## src/rtl/lsu_pkg.sv

```systemverilog
// Shared definitions for the load/store unit: RV32I funct3 codes, FSM states
// and the access-legality check used when a request is accepted.
package lsu_pkg;

   localparam logic [2:0] F3_B  = 3'b000;
   localparam logic [2:0] F3_H  = 3'b001;
   localparam logic [2:0] F3_W  = 3'b010;
   localparam logic [2:0] F3_BU = 3'b100;
   localparam logic [2:0] F3_HU = 3'b101;

   typedef enum logic [2:0] {
      IDLE,
      LOAD,
      STORE,
      RMW_RD,
      RMW_WR,
      RESP
   } lsuState;

   // Misaligned halfword/word, reserved funct3, or an unsigned-only code used for a store.
   function automatic logic accessErr(input logic isWrite, input logic [2:0] funct3,
                                      input logic [1:0] byteOff);
      logic err;
      case (funct3)
         F3_B:    err = 1'b0;
         F3_H:    err = byteOff[0];
         F3_W:    err = (byteOff != 2'b00);
         F3_BU:   err = isWrite;
         F3_HU:   err = isWrite | byteOff[0];
         default: err = 1'b1;
      endcase
      return err;
   endfunction

endpackage

```

## src/rtl/lsu_align.sv

```systemverilog
// Combinational lane logic: extracts and extends a load lane from a RAM word,
// and merges a byte/halfword store lane into a previously read word.
module lsu_align
   import lsu_pkg::*;
#(
   parameter int dataW = 32
) (
   input  logic [2:0]       funct3,
   input  logic [1:0]       byteOff,
   input  logic [dataW-1:0] rdWord,
   input  logic [dataW-1:0] baseWord,
   input  logic [dataW-1:0] wrData,
   output logic [dataW-1:0] loadData,
   output logic [dataW-1:0] mergeData
);

   logic [7:0]  byteLane;
   logic [15:0] halfLane;

   always_comb begin
      byteLane = rdWord[{byteOff, 3'b000} +: 8];
      halfLane = rdWord[{byteOff[1], 4'b0000} +: 16];

      loadData = rdWord;
      case (funct3)
         F3_B:    loadData = {{(dataW-8){byteLane[7]}}, byteLane};
         F3_H:    loadData = {{(dataW-16){halfLane[15]}}, halfLane};
         F3_BU:   loadData = {{(dataW-8){1'b0}}, byteLane};
         F3_HU:   loadData = {{(dataW-16){1'b0}}, halfLane};
         default: loadData = rdWord;
      endcase

      mergeData = baseWord;
      case (funct3[1:0])
         2'b00:   mergeData[{byteOff, 3'b000} +: 8]      = wrData[7:0];
         2'b01:   mergeData[{byteOff[1], 4'b0000} +: 16] = wrData[15:0];
         default: mergeData = baseWord;
      endcase
   end

endmodule

```

## src/rtl/load_store_unit.sv

```systemverilog
// RV32I load/store unit in front of a single-port, zero-delay-read RAM.
// Sub-word stores are done as read-modify-write of the containing word.
module load_store_unit
   import lsu_pkg::*;
#(
   parameter int dataW       = 32,
   parameter int RAMAddrSize = 8
) (
   input  logic                   clock,
   input  logic                   reset,
   input  logic                   req_valid,
   output logic                   req_ready,
   input  logic                   req_write,
   input  logic [2:0]             req_funct3,
   input  logic [31:0]            req_addr,
   input  logic [dataW-1:0]       req_wdata,
   output logic                   resp_valid,
   output logic [dataW-1:0]       resp_rdata,
   output logic                   resp_err,
   output logic [RAMAddrSize-1:0] ram_addr,
   output logic [dataW-1:0]       ram_wdata,
   output logic                   ram_we,
   input  logic [dataW-1:0]       ram_rdata
);

   lsuState                state, nextState;
   logic [2:0]             funct3Reg;
   logic [RAMAddrSize-1:0] addrReg;
   logic [dataW-1:0]       wdataReg;
   logic [dataW-1:0]       capWord;
   logic [dataW-1:0]       rdataReg;
   logic                   errReg;
   logic                   handshake;
   logic                   reqErr;
   logic [dataW-1:0]       loadData;
   logic [dataW-1:0]       mergeData;
   logic                   unusedAddrBits;

   // Address bits beyond the RAM size wrap and are deliberately dropped.
   assign unusedAddrBits = ^req_addr[31:RAMAddrSize];

   assign handshake = req_valid & (state == IDLE);
   assign reqErr    = accessErr(req_write, req_funct3, req_addr[1:0]);

   always_ff @(posedge clock or negedge reset) begin
      if (!reset) state <= IDLE;
      else        state <= nextState;
   end

   always_comb begin
      nextState = state;
      case (state)
         IDLE: begin
            if (req_valid) begin
               if (reqErr)                  nextState = RESP;
               else if (!req_write)         nextState = LOAD;
               else if (req_funct3 == F3_W) nextState = STORE;
               else                         nextState = RMW_RD;
            end
         end
         LOAD:    nextState = RESP;
         STORE:   nextState = RESP;
         RMW_RD:  nextState = RMW_WR;
         RMW_WR:  nextState = RESP;
         RESP:    nextState = IDLE;
         default: nextState = IDLE;
      endcase
   end

   always_comb begin
      req_ready  = (state == IDLE);
      resp_valid = (state == RESP);
      resp_err   = (state == RESP) & errReg;
      ram_we     = (state == STORE) | (state == RMW_WR);
      ram_wdata  = '0;
      if (state == STORE)  ram_wdata = wdataReg;
      if (state == RMW_WR) ram_wdata = mergeData;
   end

   assign ram_addr   = {addrReg[RAMAddrSize-1:2], 2'b00};
   assign resp_rdata = rdataReg;

   always_ff @(posedge clock or negedge reset) begin
      if (!reset) begin
         funct3Reg <= '0;
         addrReg   <= '0;
         wdataReg  <= '0;
         capWord   <= '0;
         rdataReg  <= '0;
         errReg    <= 1'b0;
      end else begin
         if (handshake) begin
            funct3Reg <= req_funct3;
            addrReg   <= req_addr[RAMAddrSize-1:0];
            wdataReg  <= req_wdata;
            errReg    <= reqErr;
            rdataReg  <= '0;
         end
         if (state == LOAD)   rdataReg <= loadData;
         if (state == RMW_RD) capWord  <= ram_rdata;
      end
   end

   lsu_align #(
      .dataW(dataW)
   ) uAlign (
      .funct3   (funct3Reg),
      .byteOff  (addrReg[1:0]),
      .rdWord   (ram_rdata),
      .baseWord (capWord),
      .wrData   (wdataReg),
      .loadData (loadData),
      .mergeData(mergeData)
   );

endmodule

```

## config.mk

```make
export PLATFORM = ihp-sg13g2
export DESIGN_NAME = load_store_unit
export DESIGN_NICKNAME = d
export VERILOG_FILES = /design/src/rtl/lsu_pkg.sv /design/src/rtl/lsu_align.sv /design/src/rtl/load_store_unit.sv
export SDC_FILE = /design/constraint.sdc
export NUM_CORES = 1
export LEC_CHECK = 0
export BUFFER_PORTS_ARGS = -buffer_cell sg13g2_buf_2
export CORE_UTILIZATION = 40
export CTS_BUF_LIST = sg13g2_buf_8 sg13g2_buf_16
export CTS_CLUSTER_DIAMETER = 100
export DETAILED_ROUTE_END_ITERATION = 8
export GPL_TIMING_DRIVEN = 0
export PLACE_DENSITY = 0.71
export SLEW_MARGIN = 20
export SYNTH_ARGS = -nofsm -noshare
export SYNTH_HDL_FRONTEND = slang
export SYNTH_SLANG_ARGS = --single-unit
export TNS_END_PERCENT = 30
```

## constraint.sdc

```tcl
create_clock -name clock -period 0.9 [get_ports clock]
set_input_delay 0 -clock clock [delete_from_list [all_inputs] [get_ports clock]]
set_output_delay 0 -clock clock [all_outputs]
set_load 0.02 [all_outputs]
```

Word level (Yosys, flattened, before mapping)
Cells that the tools add are included.
- add/sub/neg operators: 2
- equality and inequality tests: 14
- shift operators: 6
- multiplexer cells: 14
- bitwise logic cells: 4
- reductions and logical operators: 7
- operators by type and width (cell ; number):
    $mux W32 ; 4
    $pmux W32 S4 ; 1
    $bwmux W32 ; 2
    $pmux W32 S2 ; 1
    $shift A16 B7 Y32 const A ; 1
    $shift A8 B7 Y32 const A ; 1
    $shiftx A16 B7 Y32 ; 1
    $shiftx A32 B6 Y16 ; 1
    $shiftx A32 B6 Y8 ; 1
    $shiftx A8 B7 Y32 ; 1
    $eq A3 B3 Y1 const B ; 6
    $neg A5 Y7 ; 2
    $eq A3 B1 Y1 const B ; 3
    $eq A3 B2 Y1 const B ; 3
    $logic_not A3 Y1 ; 3
    $pmux W3 S3 ; 1
    $mux W3 ; 2
    $pmux W1 S5 ; 1
    $reduce_bool A2 Y1 ; 2
    $reduce_or A3 Y1 ; 1
    $and A1 B1 Y1 ; 2
    $eq A2 B1 Y1 const B ; 1
    $logic_not A2 Y1 ; 1
    $mux W2 ; 1
    other kinds (3) ; 4
- bits in registers: 111
- bits of input ports: 103
- output and inout port bits: 76
- word-level logic and storage cells: 54

Logic depth before layout (Yosys ltp)
Gate-level depths: netlist (run 1).
- depth in word-level cells: 6
- depth in mapped cells: 8
- gate-level depth less buffers: 4

By module
From an unflattened synthesis (run 1), not the netlist that was laid out.
- cells, all modules: 622
- area total of the unflattened synthesis: 11425.4 µm²
- modules (own cells, without submodules) (module ; instances ; cells each ; area each (µm²) ; seq. area each (µm²)):
    load_store_unit ; 1 ; 414 ; 9222.6 ; 5437.8
    lsu_align ; 1 ; 208 ; 2202.8 ; 0.0

Worst setup path before layout (run 1)
Ideal clock, no wire load.
- path type: reg-to-reg
- from: register state[2]
- to: register wdataReg[1]
- setup time: 118 ps
- arrival time: 890 ps
- data required time: 782 ps
- slack: -108 ps
- cell stages (with the launch flop): 7
- path buffers: 3
- period minus slack after synthesis: 1008 ps
- cell sequence: dfrbpq_1 buf_16 nor3_2 nand2_1 buf_4 buf_4 mux2_1
- longest elaborated chain between the ends: 2
- RTL lines (what ; RTL line ; text):
    from (decl) ; load_store_unit.sv:26 ; lsuState state, nextState;
    from (signal assigned) ; load_store_unit.sv:47 ; else state <= nextState;
    $logic_not A3 Y1 ; n/a ;
    named net req_ready ; load_store_unit.sv:12 ; output logic req_ready,
    $and A1 B1 Y1 ; load_store_unit.sv:42 ; assign handshake = req_valid & (state == IDLE);
    to (signal assigned) ; load_store_unit.sv:95 ; wdataReg <= req_wdata;
    to (decl) ; load_store_unit.sv:29 ; logic [dataW-1:0] wdataReg;
The timed path passes the listed nets, and every way through them passes these cells.
A chain may end at the register's enable or synchronous reset.

Worst setup path after layout (run 1)
- from: register addrReg[1]
- to: register rdataReg[9], in the netlist resp_rdata[9]
- longest elaborated chain between the ends: 3
- elaborated cells on any way between the ends: 4
- classes of those cells: shift (2); mux (2)
- RTL lines (what ; RTL line ; text):
    from (decl) ; load_store_unit.sv:28 ; logic [RAMAddrSize-1:0] addrReg;
    from (signal assigned) ; load_store_unit.sv:94 ; addrReg <= req_addr[RAMAddrSize-1:0];
    $shiftx A32 B6 Y16 / $shiftx A32 B6 Y8 (equally long branches) ; lsu_align.sv:22, lsu_align.sv:21 ;
    $pmux W32 S4 (*) ; lsu_align.sv:25 ; case (funct3)
    $mux W32 (*) ; load_store_unit.sv:99 ; if (state == LOAD) rdataReg <= loadData;
    to (signal assigned) ; load_store_unit.sv:99 ;
    to (decl) ; load_store_unit.sv:31 ; logic [dataW-1:0] rdataReg;
Every way passes the cells marked *; elsewhere a longest branch is shown, timed or not.

==> flow_summary.toml, run 1 <==
[finish]
regArea_um2 = 5450
layout-drive-gt1-share_pct = 34.3
multi_input_area_um2 = 4900
post-route-cell-area_um2 = 18000
layout.nets = 1105
syn2layout_area_growth_pct = 60.8
final_cells = 1015
n_antenna_cell = 0
fill_cells = 1156

[critical_path]
critPathArrivalTime_ns = 1.67
cp_top_family = "buffers and inverters"
crit_path_start_kind = "flip-flop"
reg2reg_depth = 10
r2r-end = "resp_rdata[9]$_DFFE_PN0P_"
slowest_stage = "a221oi_1"
r2r-start = "addrReg[1]$_DFFE_PN0P_"
crit_cells = 10
cp-startpoint = "addrReg[1]$_DFFE_PN0P_"
r2r_slack_ns = -0.61
worstPathRequired_ns = 1.05
path_common_cell = "buf_16"
cp_max_fo = 6
end_kind = "flip-flop"
crit_buf_inv = 7
crit_end = "resp_rdata[9]$_DFFE_PN0P_"
critPathKind = "reg2reg"
path_cells = "buf_8 -> nor2b_2 -> buf_2 -> buf_8 -> buf_16 -> buf_16 -> buf_1 -> buf_16 -> a221oi_1 -> a22oi_1"
max_stage_delay_ns = 0.33

[floorplanning]
rows = 43
io_pins = 179
core-area_um2 = 27100
nWellTaps = 0
die_h_um = 202
start_util_pct = 41.2
die_w_um = 202
die-area_um2 = 40800

[routing]
num_vias = 6917
drt_wl_total_mm = 39.1
metal3RoutedLength_mm = 16.0
viasPerCell = 6.81
dr_wl_metal4_mm = 4.72
dr.pass1.iters = 5
ant_nets = 0
wire_per_inst_um = 38.5
drc = 0
drt-metal2-wl_mm = 18.2
drtIter0Drc = 685
routed.top_layer = "Metal5"

[timing]
finalClockSkew_ns = 0.00454
fin_crit_ns = 1.51
worst_slack_ns = -0.613
slew_headroom_pct = 85.3
rsz0062_at_grt = "yes"
fin_hold_ws_ns = 0.0393
worst_pin_slew_ns = 0.369
finalSetupViolations = 141
fanout_violations = 1
finalSetupTns_ns = -36.76
fmax_ghz = 0.661
finalHoldViolCount = 0
min_period_over_period_pct = 168
slew_viol_final = 0

[clock_network]
clock-sinks = 111
cts_buffers = 17
cts_root_buf = "buf_8"
cts_tree = "done"
insertion_delay_ns = 0.30
clk_pin_slew_ns = 0.03
cts_max_level = 4
cts_max_path_buffers = 2

[yosys]
synth_cells = 618
synth_comb_area_leader = "simple AND/OR/NAND/NOR gates"
ys_ff_latch = 111
yosysSeqAreaShare_pct = 48.7
yosysWarnings = 1
ys_types = 34
yosys.area_share.xor_xnor_pct = 0
synth_compound_area_share_pct = 13.0
syn_avg_cell_area_um2 = 18.1
post_synth_instance_area_um2 = 11200
synth_simple_gate_area_share_pct = 16.5
muxShareOfSynthArea_pct = 13.5

[power]
ir_worst_vdd_uv = 60400
leakage_uw = 0.797
p_per_area_nw_per_um2 = 1650
fin_total_pwr_uw = 29600

[global_routing]
grt_pass1_vias = 6724
track_usage_pct = 11.8
antenna_found_initial = 0
grt_max_degree = 17
grt_pass1_wl_mm = 53.3
grt_overflow = 0

[placement]
gp_congestion = 0.548
dp_hpwl_mm = 24.7
io_buffers = 151
numPlacedInstances = 831
place_area_um2 = 13000

[hold_path]
hp-class = "in2reg"

[flow_run]
cap_violations = 0

[run_status]
failed_checks = "fanout limit, setup timing"
status = "complete, but fails checks"
## synth_stat cells
master | n | area share, %
a21o_1 | 12 | 1.4
a21oi_1 | 13 | 1.1
a21oi_2 | 2 | 0.26
a221oi_1 | 18 | 2.3
a22oi_1 | 40 | 3.9
and2_1 | 9 | 0.73
and3_1 | 9 | 1.0
buf_1 | 16 | 1.0
buf_16 | 1 | 0.41
buf_2 | 23 | 1.9
buf_4 | 20 | 2.6
buf_8 | 6 | 1.3
dfrbpq_1 | 111 | 49
inv_1 | 19 | 0.93
inv_2 | 2 | 0.13
mux2_1 | 81 | 13
mux4_1 | 1 | 0.34
nand2_1 | 36 | 2.3
nand2_2 | 1 | 0.098
nand2b_1 | 22 | 1.8
nand2b_2 | 1 | 0.13
nand3_1 | 73 | 5.9
nand3b_1 | 2 | 0.23
nand4_1 | 1 | 0.098
nor2_1 | 15 | 0.98
nor2_2 | 1 | 0.098
nor2b_1 | 14 | 1.1
nor3_1 | 9 | 0.73
nor3_2 | 3 | 0.44
nor4_1 | 1 | 0.098
nor4_2 | 2 | 0.39
o21ai_1 | 50 | 4.1
or2_1 | 3 | 0.24
tielo | 1 | 0.065
## sequential cells by signal, summed over array words and instances, names as in the netlist
name,cells
addrReg,8
capWord,32
errReg,1
funct3Reg,3
resp_rdata,32
state,3
wdataReg,32
## layout make-up
| cell class | instances | share of cell area, % |
|---|---|---|
| Buffer | 58 | 6.43 |
| Clock buffer | 17 | 4.17 |
| Tie cell | 2 | 0.0809 |
| Sequential cell | 111 | 30.4 |
| Timing Repair Buffer | 372 | 30.5 |
| Clock inverter | 15 | 0.455 |
| Inverter | 21 | 0.707 |
| Multi-Input combinational cell | 419 | 27.3 |
## per-layer routing
layer	global-route usage, %	vias up
Metal1	-	3097
Metal2	28.9	3264
Metal3	17.8	525
Metal4	1.82	31
Metal5	0	-
## cells by family (layout without fill, tap and decap cells)
family | after synthesis | in the layout
other | 1 | 2
multiplexers | 82 | 82
buffers and inverters | 87 | 483
flip-flops | 111 | 111
AND/OR/NAND/NOR | 202 | 202
AO/OA/AOI/OAI | 135 | 135
## how the worst min path moves through the flow
stage / end / cells past startpoint / from
floorplan: state[1]$_DFFE_PN0P_ / 2 / req_write
global placement: state[1]$_DFFE_PN0P_ / 3 / req_write
detailed placement: state[1]$_DFFE_PN0P_ / 3 / req_write
CTS: resp_rdata[15]$_DFFE_PN0P_ / 3 / ram_rdata[15]
global route: resp_rdata[7]$_DFFE_PN0P_ / 4 / ram_rdata[7]
finish: resp_rdata[7]$_DFFE_PN0P_ / 4 / ram_rdata[7]
## timing repair
action | in CTS | in global routing
hold buffers | 77 | 0
setup buffers | 65 | 21
endpoints found under the hold margin | 102 | 0
gates resized for setup | 219 | 62
pin swaps | 65 | 60
endpoints found under the setup margin | 141 | 142
## worst min-delay path, stage by stage
cell	delay (ns)
buf_2	0.09
a21oi_1	0.06
nand2b_1	0.08
a22oi_1	0.07
## cells in the final DEF, fill, tap and decap left out, drive strengths merged, types with 14 or more instances in the layout
master / count
a21oi: 15
nor2: 16
nand2b: 23
dfrbpq: 111
buf: 370
o21ai: 50
inv: 36
nor2b: 14
a221oi: 18
nand2: 37
dlygate4sd3: 77
nand3: 73
mux2: 81
a22oi: 40
## power by group
| part | internal, µW | switching (µW) |
|---|---|---|
| Clock | 2710 | 1530 |
| Sequential | 9740 | 1250 |
| Combinational | 7940 | 6420 |
| Total | 20400 | 9190 |
## through the flow
step | utilization, % | worst slack, ns
2_1_floorplan | - | -0.0925
3_3_place_gp | 46.5 | -0.771
3_5_place_dp | 48.2 | -0.733
4_1_cts | 64.1 | -0.554
5_1_grt | 66.3 | -0.668
6_report | 66.3 | -0.613
Note: power is estimated with default switching activity, not from simulation.
==> run 2: changes to the inputs <==
--- a/config.mk
+++ b/config.mk
@@ -7,11 +7,12 @@
 export LEC_CHECK = 0
 export BUFFER_PORTS_ARGS = -buffer_cell sg13g2_buf_2
 export CORE_UTILIZATION = 40
-export CTS_BUF_LIST = sg13g2_buf_8 sg13g2_buf_16
+export CTS_BUF_LIST = sg13g2_buf_4 sg13g2_buf_8
 export CTS_CLUSTER_DIAMETER = 100
 export DETAILED_ROUTE_END_ITERATION = 8
 export GPL_TIMING_DRIVEN = 0
 export PLACE_DENSITY = 0.71
+export RECOVER_POWER = 25
 export SLEW_MARGIN = 20
 export SYNTH_ARGS = -nofsm -noshare
 export SYNTH_HDL_FRONTEND = slang
==> run 2 against run 1 <==
  * The flow still finishes with violations (fanout limit, setup timing)
  * Setup slack improved by 0.021 ns
  * Sequential share of layout area grew 1.2 points
  * Fmax increased by 1.4%
  * Wire length is 3.4% lower
  * Non-clock buffer count is 16 lower
  * Critical path depth fell by 2
  * First-iteration DRC count is 6.6% lower
  * Clock skew about the same
  * Clock power decreased by 36%
  * Critical endpoint is now ram_wdata[9]
  * Largest cell class unchanged
  * Largest power group unchanged
==> flow_summary.toml, run 2 (synthesized netlist as in run 1, its figures left out) <==
[flow_run]
cap_violations = 0

[clock_network]
cts_root_buf = "buf_8"
clk_pin_slew_ns = 0.04
insertion_delay_ns = 0.24
clock-sinks = 111
cts_max_level = 4
cts_max_path_buffers = 2
cts_tree = "done"
cts_buffers = 17

[floorplanning]
rows = 43
io_pins = 179
core-area_um2 = 27100
die-area_um2 = 40800
die_w_um = 202
die_h_um = 202
start_util_pct = 41.2
nWellTaps = 0

[timing]
fin_crit_ns = 1.49
slew_headroom_pct = 87.5
worst_slack_ns = -0.592
slew_viol_final = 0
rsz0062_at_grt = "yes"
finalHoldViolCount = 0
finalClockSkew_ns = 0.00448
finalSetupTns_ns = -30.79
finalSetupViolations = 134
min_period_over_period_pct = 166
fanout_violations = 1
worst_pin_slew_ns = 0.313
fmax_ghz = 0.670

[routing]
drt-metal2-wl_mm = 17.8
drt_wl_total_mm = 37.8
drtIter0Drc = 640
wire_per_inst_um = 37.8
num_vias = 6751
drc = 0
viasPerCell = 6.76
dr_wl_metal4_mm = 4.20
metal3RoutedLength_mm = 15.7
dr.pass1.iters = 5
ant_nets = 0

[finish]
n_antenna_cell = 0
layout_common_cells = "buf_2, dfrbpq_1, mux2_1"
final_cells = 999
final_common_cell = "buf_2"
layout-drive-gt1-share_pct = 33.9
post-route-cell-area_um2 = 17300
fin_util_pct = 63.8
syn2layout_area_growth_pct = 54.8
layout.nets = 1089
fill_cells = 1198

[global_routing]
grt_overflow = 0
grt_pass1_wl_mm = 52.3
grt_pass1_vias = 6587
track_usage_pct = 11.5
grt_max_degree = 17
antenna_found_initial = 0

[critical_path]
cp-startpoint = "addrReg[1]$_DFFE_PN0P_"
r2r-start = "addrReg[1]$_DFFE_PN0P_"
end_kind = "output pin"
worstPathRequired_ns = 0.90
cp_max_fo = 8
critPathKind = "reg2out"
critPathArrivalTime_ns = 1.49
crit_path_start_kind = "flip-flop"

[run_status]
status = "complete, but fails checks"
failed_checks = "fanout limit, setup timing"

[power]
leakage_uw = 0.821
p_per_area_nw_per_um2 = 1600
fin_total_pwr_uw = 27600
ir_worst_vdd_uv = 34600

[placement]
numPlacedInstances = 831
place_area_um2 = 13000
dp_hpwl_mm = 24.7
gp_congestion = 0.548
io_buffers = 151

[hold_path]
hp-class = "in2reg"
worstHoldStart = "ram_rdata[19]"
[run 2: worst max-delay path, cell delays in order (launching register included)]
cell and delay [ns]:
dfrbpq_2 0.20, buf_8 0.09, buf_1 0.09, nor2b_2 0.10
buf_8 0.12, mux2_1 0.17, a221oi_1 0.21, o21ai_1 0.15
buf_2 0.13
[run 2: timing repair]
action	CTS	global route
setup buffers	57	19
endpoints found under the hold margin	77	2
hold buffers	66	2
resized for setup	217	48
pin swaps	72	60
setup endpoints to repair	141	141
[run 2: metrics by stage]
stage	setup WS, ns	hold slack (ns)
final	-0.592	0.00884
after global routing	-0.635	0.00160
after CTS	-0.491	0.00159
after detailed placement	-0.733	0.167
after global placement	-0.771	0.168
after floorplan	-0.0925	0.0876
[run 2: final timing paths]
kind | endpoint | cells past startpoint | slack (ns)
min in group asynchronous | wdataReg[12]$_DFFE_PN0P_ | 2 | 0.16
setup reg to reg | resp_rdata[9]$_DFFE_PN0P_ | 10 | -0.51
setup / recovery | ram_wdata[9] | 8 | -0.59
hold / removal | capWord[19]$_DFFE_PN0P_ | 2 | 0.009
max in group asynchronous | wdataReg[15]$_DFFE_PN0P_ | 4 | 0.06
hold reg to reg | resp_rdata[14]$_DFFE_PN0P_ | 2 | 0.30
[run 2: layout make-up]
class	instances	area (µm²)	area share [%]
flip-flops and latches	111	5450	31.5
repair buffers	355	5100	29.5
multi-input cells	419	4920	28.5
plain buffers	59	1190	6.88
clock buffers	17	401	2.32
inverters	21	125	0.724
clock inverters	15	81.6	0.472
tie cells	2	14.5	0.0840
[run 2: report_power, final]
group | switching [µW] | internal (µW) | total [µW]
clock | 1270 | 1430 | 2710
sequential | 1210 | 9730 | 10900
combinational | 6300 | 7690 | 14000
total | 8780 | 18900 | 27600
[run 2: layer usage]
metal | share of wire, % | up-vias | global-route usage (%)
Metal5 | 0.26 | - | 0
Metal4 | 11 | 14 | 1.46
Metal3 | 42 | 495 | 17.5
Metal2 | 47 | 3187 | 28.5
Metal1 | - | 3055 | -
==> run 3: changes to the inputs <==
--- a/config.mk
+++ b/config.mk
@@ -6,14 +6,13 @@
 export NUM_CORES = 1
 export LEC_CHECK = 0
 export BUFFER_PORTS_ARGS = -buffer_cell sg13g2_buf_2
-export CORE_UTILIZATION = 40
+export CORE_UTILIZATION = 50
 export CTS_BUF_LIST = sg13g2_buf_4 sg13g2_buf_8
 export CTS_CLUSTER_DIAMETER = 100
 export DETAILED_ROUTE_END_ITERATION = 8
 export GPL_TIMING_DRIVEN = 0
-export PLACE_DENSITY = 0.71
+export PLACE_DENSITY = 0.83
 export RECOVER_POWER = 25
-export SLEW_MARGIN = 20
 export SYNTH_ARGS = -nofsm -noshare
 export SYNTH_HDL_FRONTEND = slang
 export SYNTH_SLANG_ARGS = --single-unit
==> run 3 against run 2 <==
  * The flow still finishes with violations (fanout limit, setup timing)
  * Via count increased by 12%
  * Register-to-register slack lost 0.06 ns
  * Design area increased by 2.7%
  * Critical endpoint is now ram_wdata[23]
  * Largest power group unchanged
  * Highest routed layer unchanged
==> flow_summary.toml, run 3 (synthesized netlist as in run 1, its figures left out) <==
[critical_path]
max_stage_delay_ns = 0.24
critPathArrivalTime_ns = 1.59
cp-startpoint = "addrReg[1]$_DFFE_PN0P_"
crit_end = "ram_wdata[23]"
reg2reg_depth = 12
r2r_slack_ns = -0.57
crit_path_start_kind = "flip-flop"
r2r-end = "resp_rdata[21]$_DFFE_PN0P_"
slowest_stage = "dfrbpq_2"
critPathKind = "reg2out"
path_cells = "buf_16 -> buf_1 -> nor2b_2 -> buf_8 -> buf_16 -> buf_16 -> nand3_1 -> a21oi_2 -> a21o_1 -> buf_8"
end_kind = "output pin"
r2r-start = "addrReg[0]$_DFFE_PN0P_"
cp_max_fo = 6
worstPathRequired_ns = 0.90
path_common_cell = "buf_16"

[power]
leakage_uw = 0.502
p_per_area_nw_per_um2 = 1650
ir_worst_vdd_uv = 37700

[hold_path]
hp-class = "in2reg"

[clock_network]
cts_tree = "done"
insertion_delay_ns = 0.25
cts_root_buf = "buf_8"
cts_buffers = 17
cts_max_level = 4
clock-sinks = 111
clk_pin_slew_ns = 0.04
cts_max_path_buffers = 2

[placement]
pre_cts_ws_ns = -0.786
gp_congestion = 0.528
dp_hpwl_mm = 23.2
io_buffers = 151

[timing]
fanout_violations = 1
worst_pin_slew_ns = 0.358
rsz0062_at_grt = "yes"
finalSetupTns_ns = -51.22
fmax_ghz = 0.628
slew_viol_final = 0
finalHoldViolCount = 0
finalClockSkew_ns = 0.0104
finalSetupViolations = 154
slew_headroom_pct = 85.7
min_period_over_period_pct = 177
fin_crit_ns = 1.59
worst_slack_ns = -0.693

[flow_run]
cap_violations = 0

[routing]
dr_wl_metal4_mm = 6.39
drt-metal2-wl_mm = 19.1
drc = 0
metal3RoutedLength_mm = 17.6
wire_per_inst_um = 42.4
viasPerCell = 7.37
num_vias = 7564
drtIter0Drc = 1075
dr.pass1.iters = 5
drt_wl_total_mm = 43.5
ant_nets = 0

[finish]
regArea_um2 = 5450
n_antenna_cell = 0
layout.nets = 1116
layout_common_cells = "buf_2, dfrbpq_1, buf_8"
fill_cells = 668
layout-drive-gt1-share_pct = 34.6
final_common_cell = "buf_2"
syn2layout_area_growth_pct = 58.9
multi_input_area_um2 = 4960

[global_routing]
grt_max_degree = 17
antenna_found_initial = 0
grt_overflow = 0
track_usage_pct = 14.7
grt_pass1_wl_mm = 54.6
grt_pass1_vias = 6914

[run_status]
failed_checks = "fanout limit, setup timing"
status = "complete, but fails checks"

[floorplanning]
rows = 39
core-area_um2 = 21900
die-area_um2 = 34000
die_h_um = 184
io_pins = 179
start_util_pct = 50.9
nWellTaps = 0
die_w_um = 184
[run 3: final cells by class]
cell class	instances	area share [%]
buffer	56	6.73
clock buffer	17	2.26
clock inverter	15	0.460
inverter	21	0.706
multi-input combinational	419	27.9
sequential	111	30.7
tie	2	0.0818
timing repair buffer	385	31.1
[run 3: timing repair]
item / in CTS / in global routing
setup endpoints to repair: 148 / 162
setup buffers: 66 / 48
hold buffers: 71 / 0
pin swaps: 59 / 55
resized for setup: 208 / 82
endpoints found under the hold margin: 85 / 0
[run 3: worst min-delay path by stage]
stage / cells past startpoint / from / to
2_1_floorplan: 2 / req_write / state[1]$_DFFE_PN0P_
3_3_place_gp: 3 / req_write / state[1]$_DFFE_PN0P_
3_5_place_dp: 3 / req_write / state[1]$_DFFE_PN0P_
4_1_cts: 2 / ram_rdata[24] / capWord[24]$_DFFE_PN0P_
5_1_grt: 2 / ram_rdata[30] / capWord[30]$_DFFE_PN0P_
6_report: 2 / ram_rdata[30] / capWord[30]$_DFFE_PN0P_
[run 3: metrics by stage]
step | utilization (%) | total power (µW) | hold slack [ns] | instance area [µm²] | instances
2_1_floorplan | - | 16600 | 0.0876 | 11200 | 619
3_3_place_gp | 57.4 | 19500 | 0.166 | 12600 | 770
3_5_place_dp | 59.4 | 20000 | 0.170 | 13000 | 829
4_1_cts | 76.6 | 25900 | 0.00399 | 16800 | 990
5_1_grt | 80.9 | 30000 | -0.00700 | 17700 | 1026
6_report | 80.9 | 29300 | 0.00518 | 17700 | 1026
[run 3: power breakdown]
| part | switching, µW | internal [µW] | total, µW |
|---|---|---|---|
| Sequential | 1380 | 9720 | 11100 |
| Clock | 1410 | 1430 | 2850 |
| Combinational | 7070 | 8240 | 15300 |
[run 3: worst max-delay path, delay by kind of cell, from the launching register on]
family,cells,cell delay [ns]
buf+inv,6,0.54
simple gates,2,0.31
compound gates,2,0.25
flops,1,0.24
[run 3: per-layer routing]
metal	track usage [%]	vias up	share of wire (%)
Metal2	35.9	3601	44
Metal1	-	3115	-
Metal5	0.0941	-	0.73
Metal3	21.3	797	41
Metal4	3.35	51	15
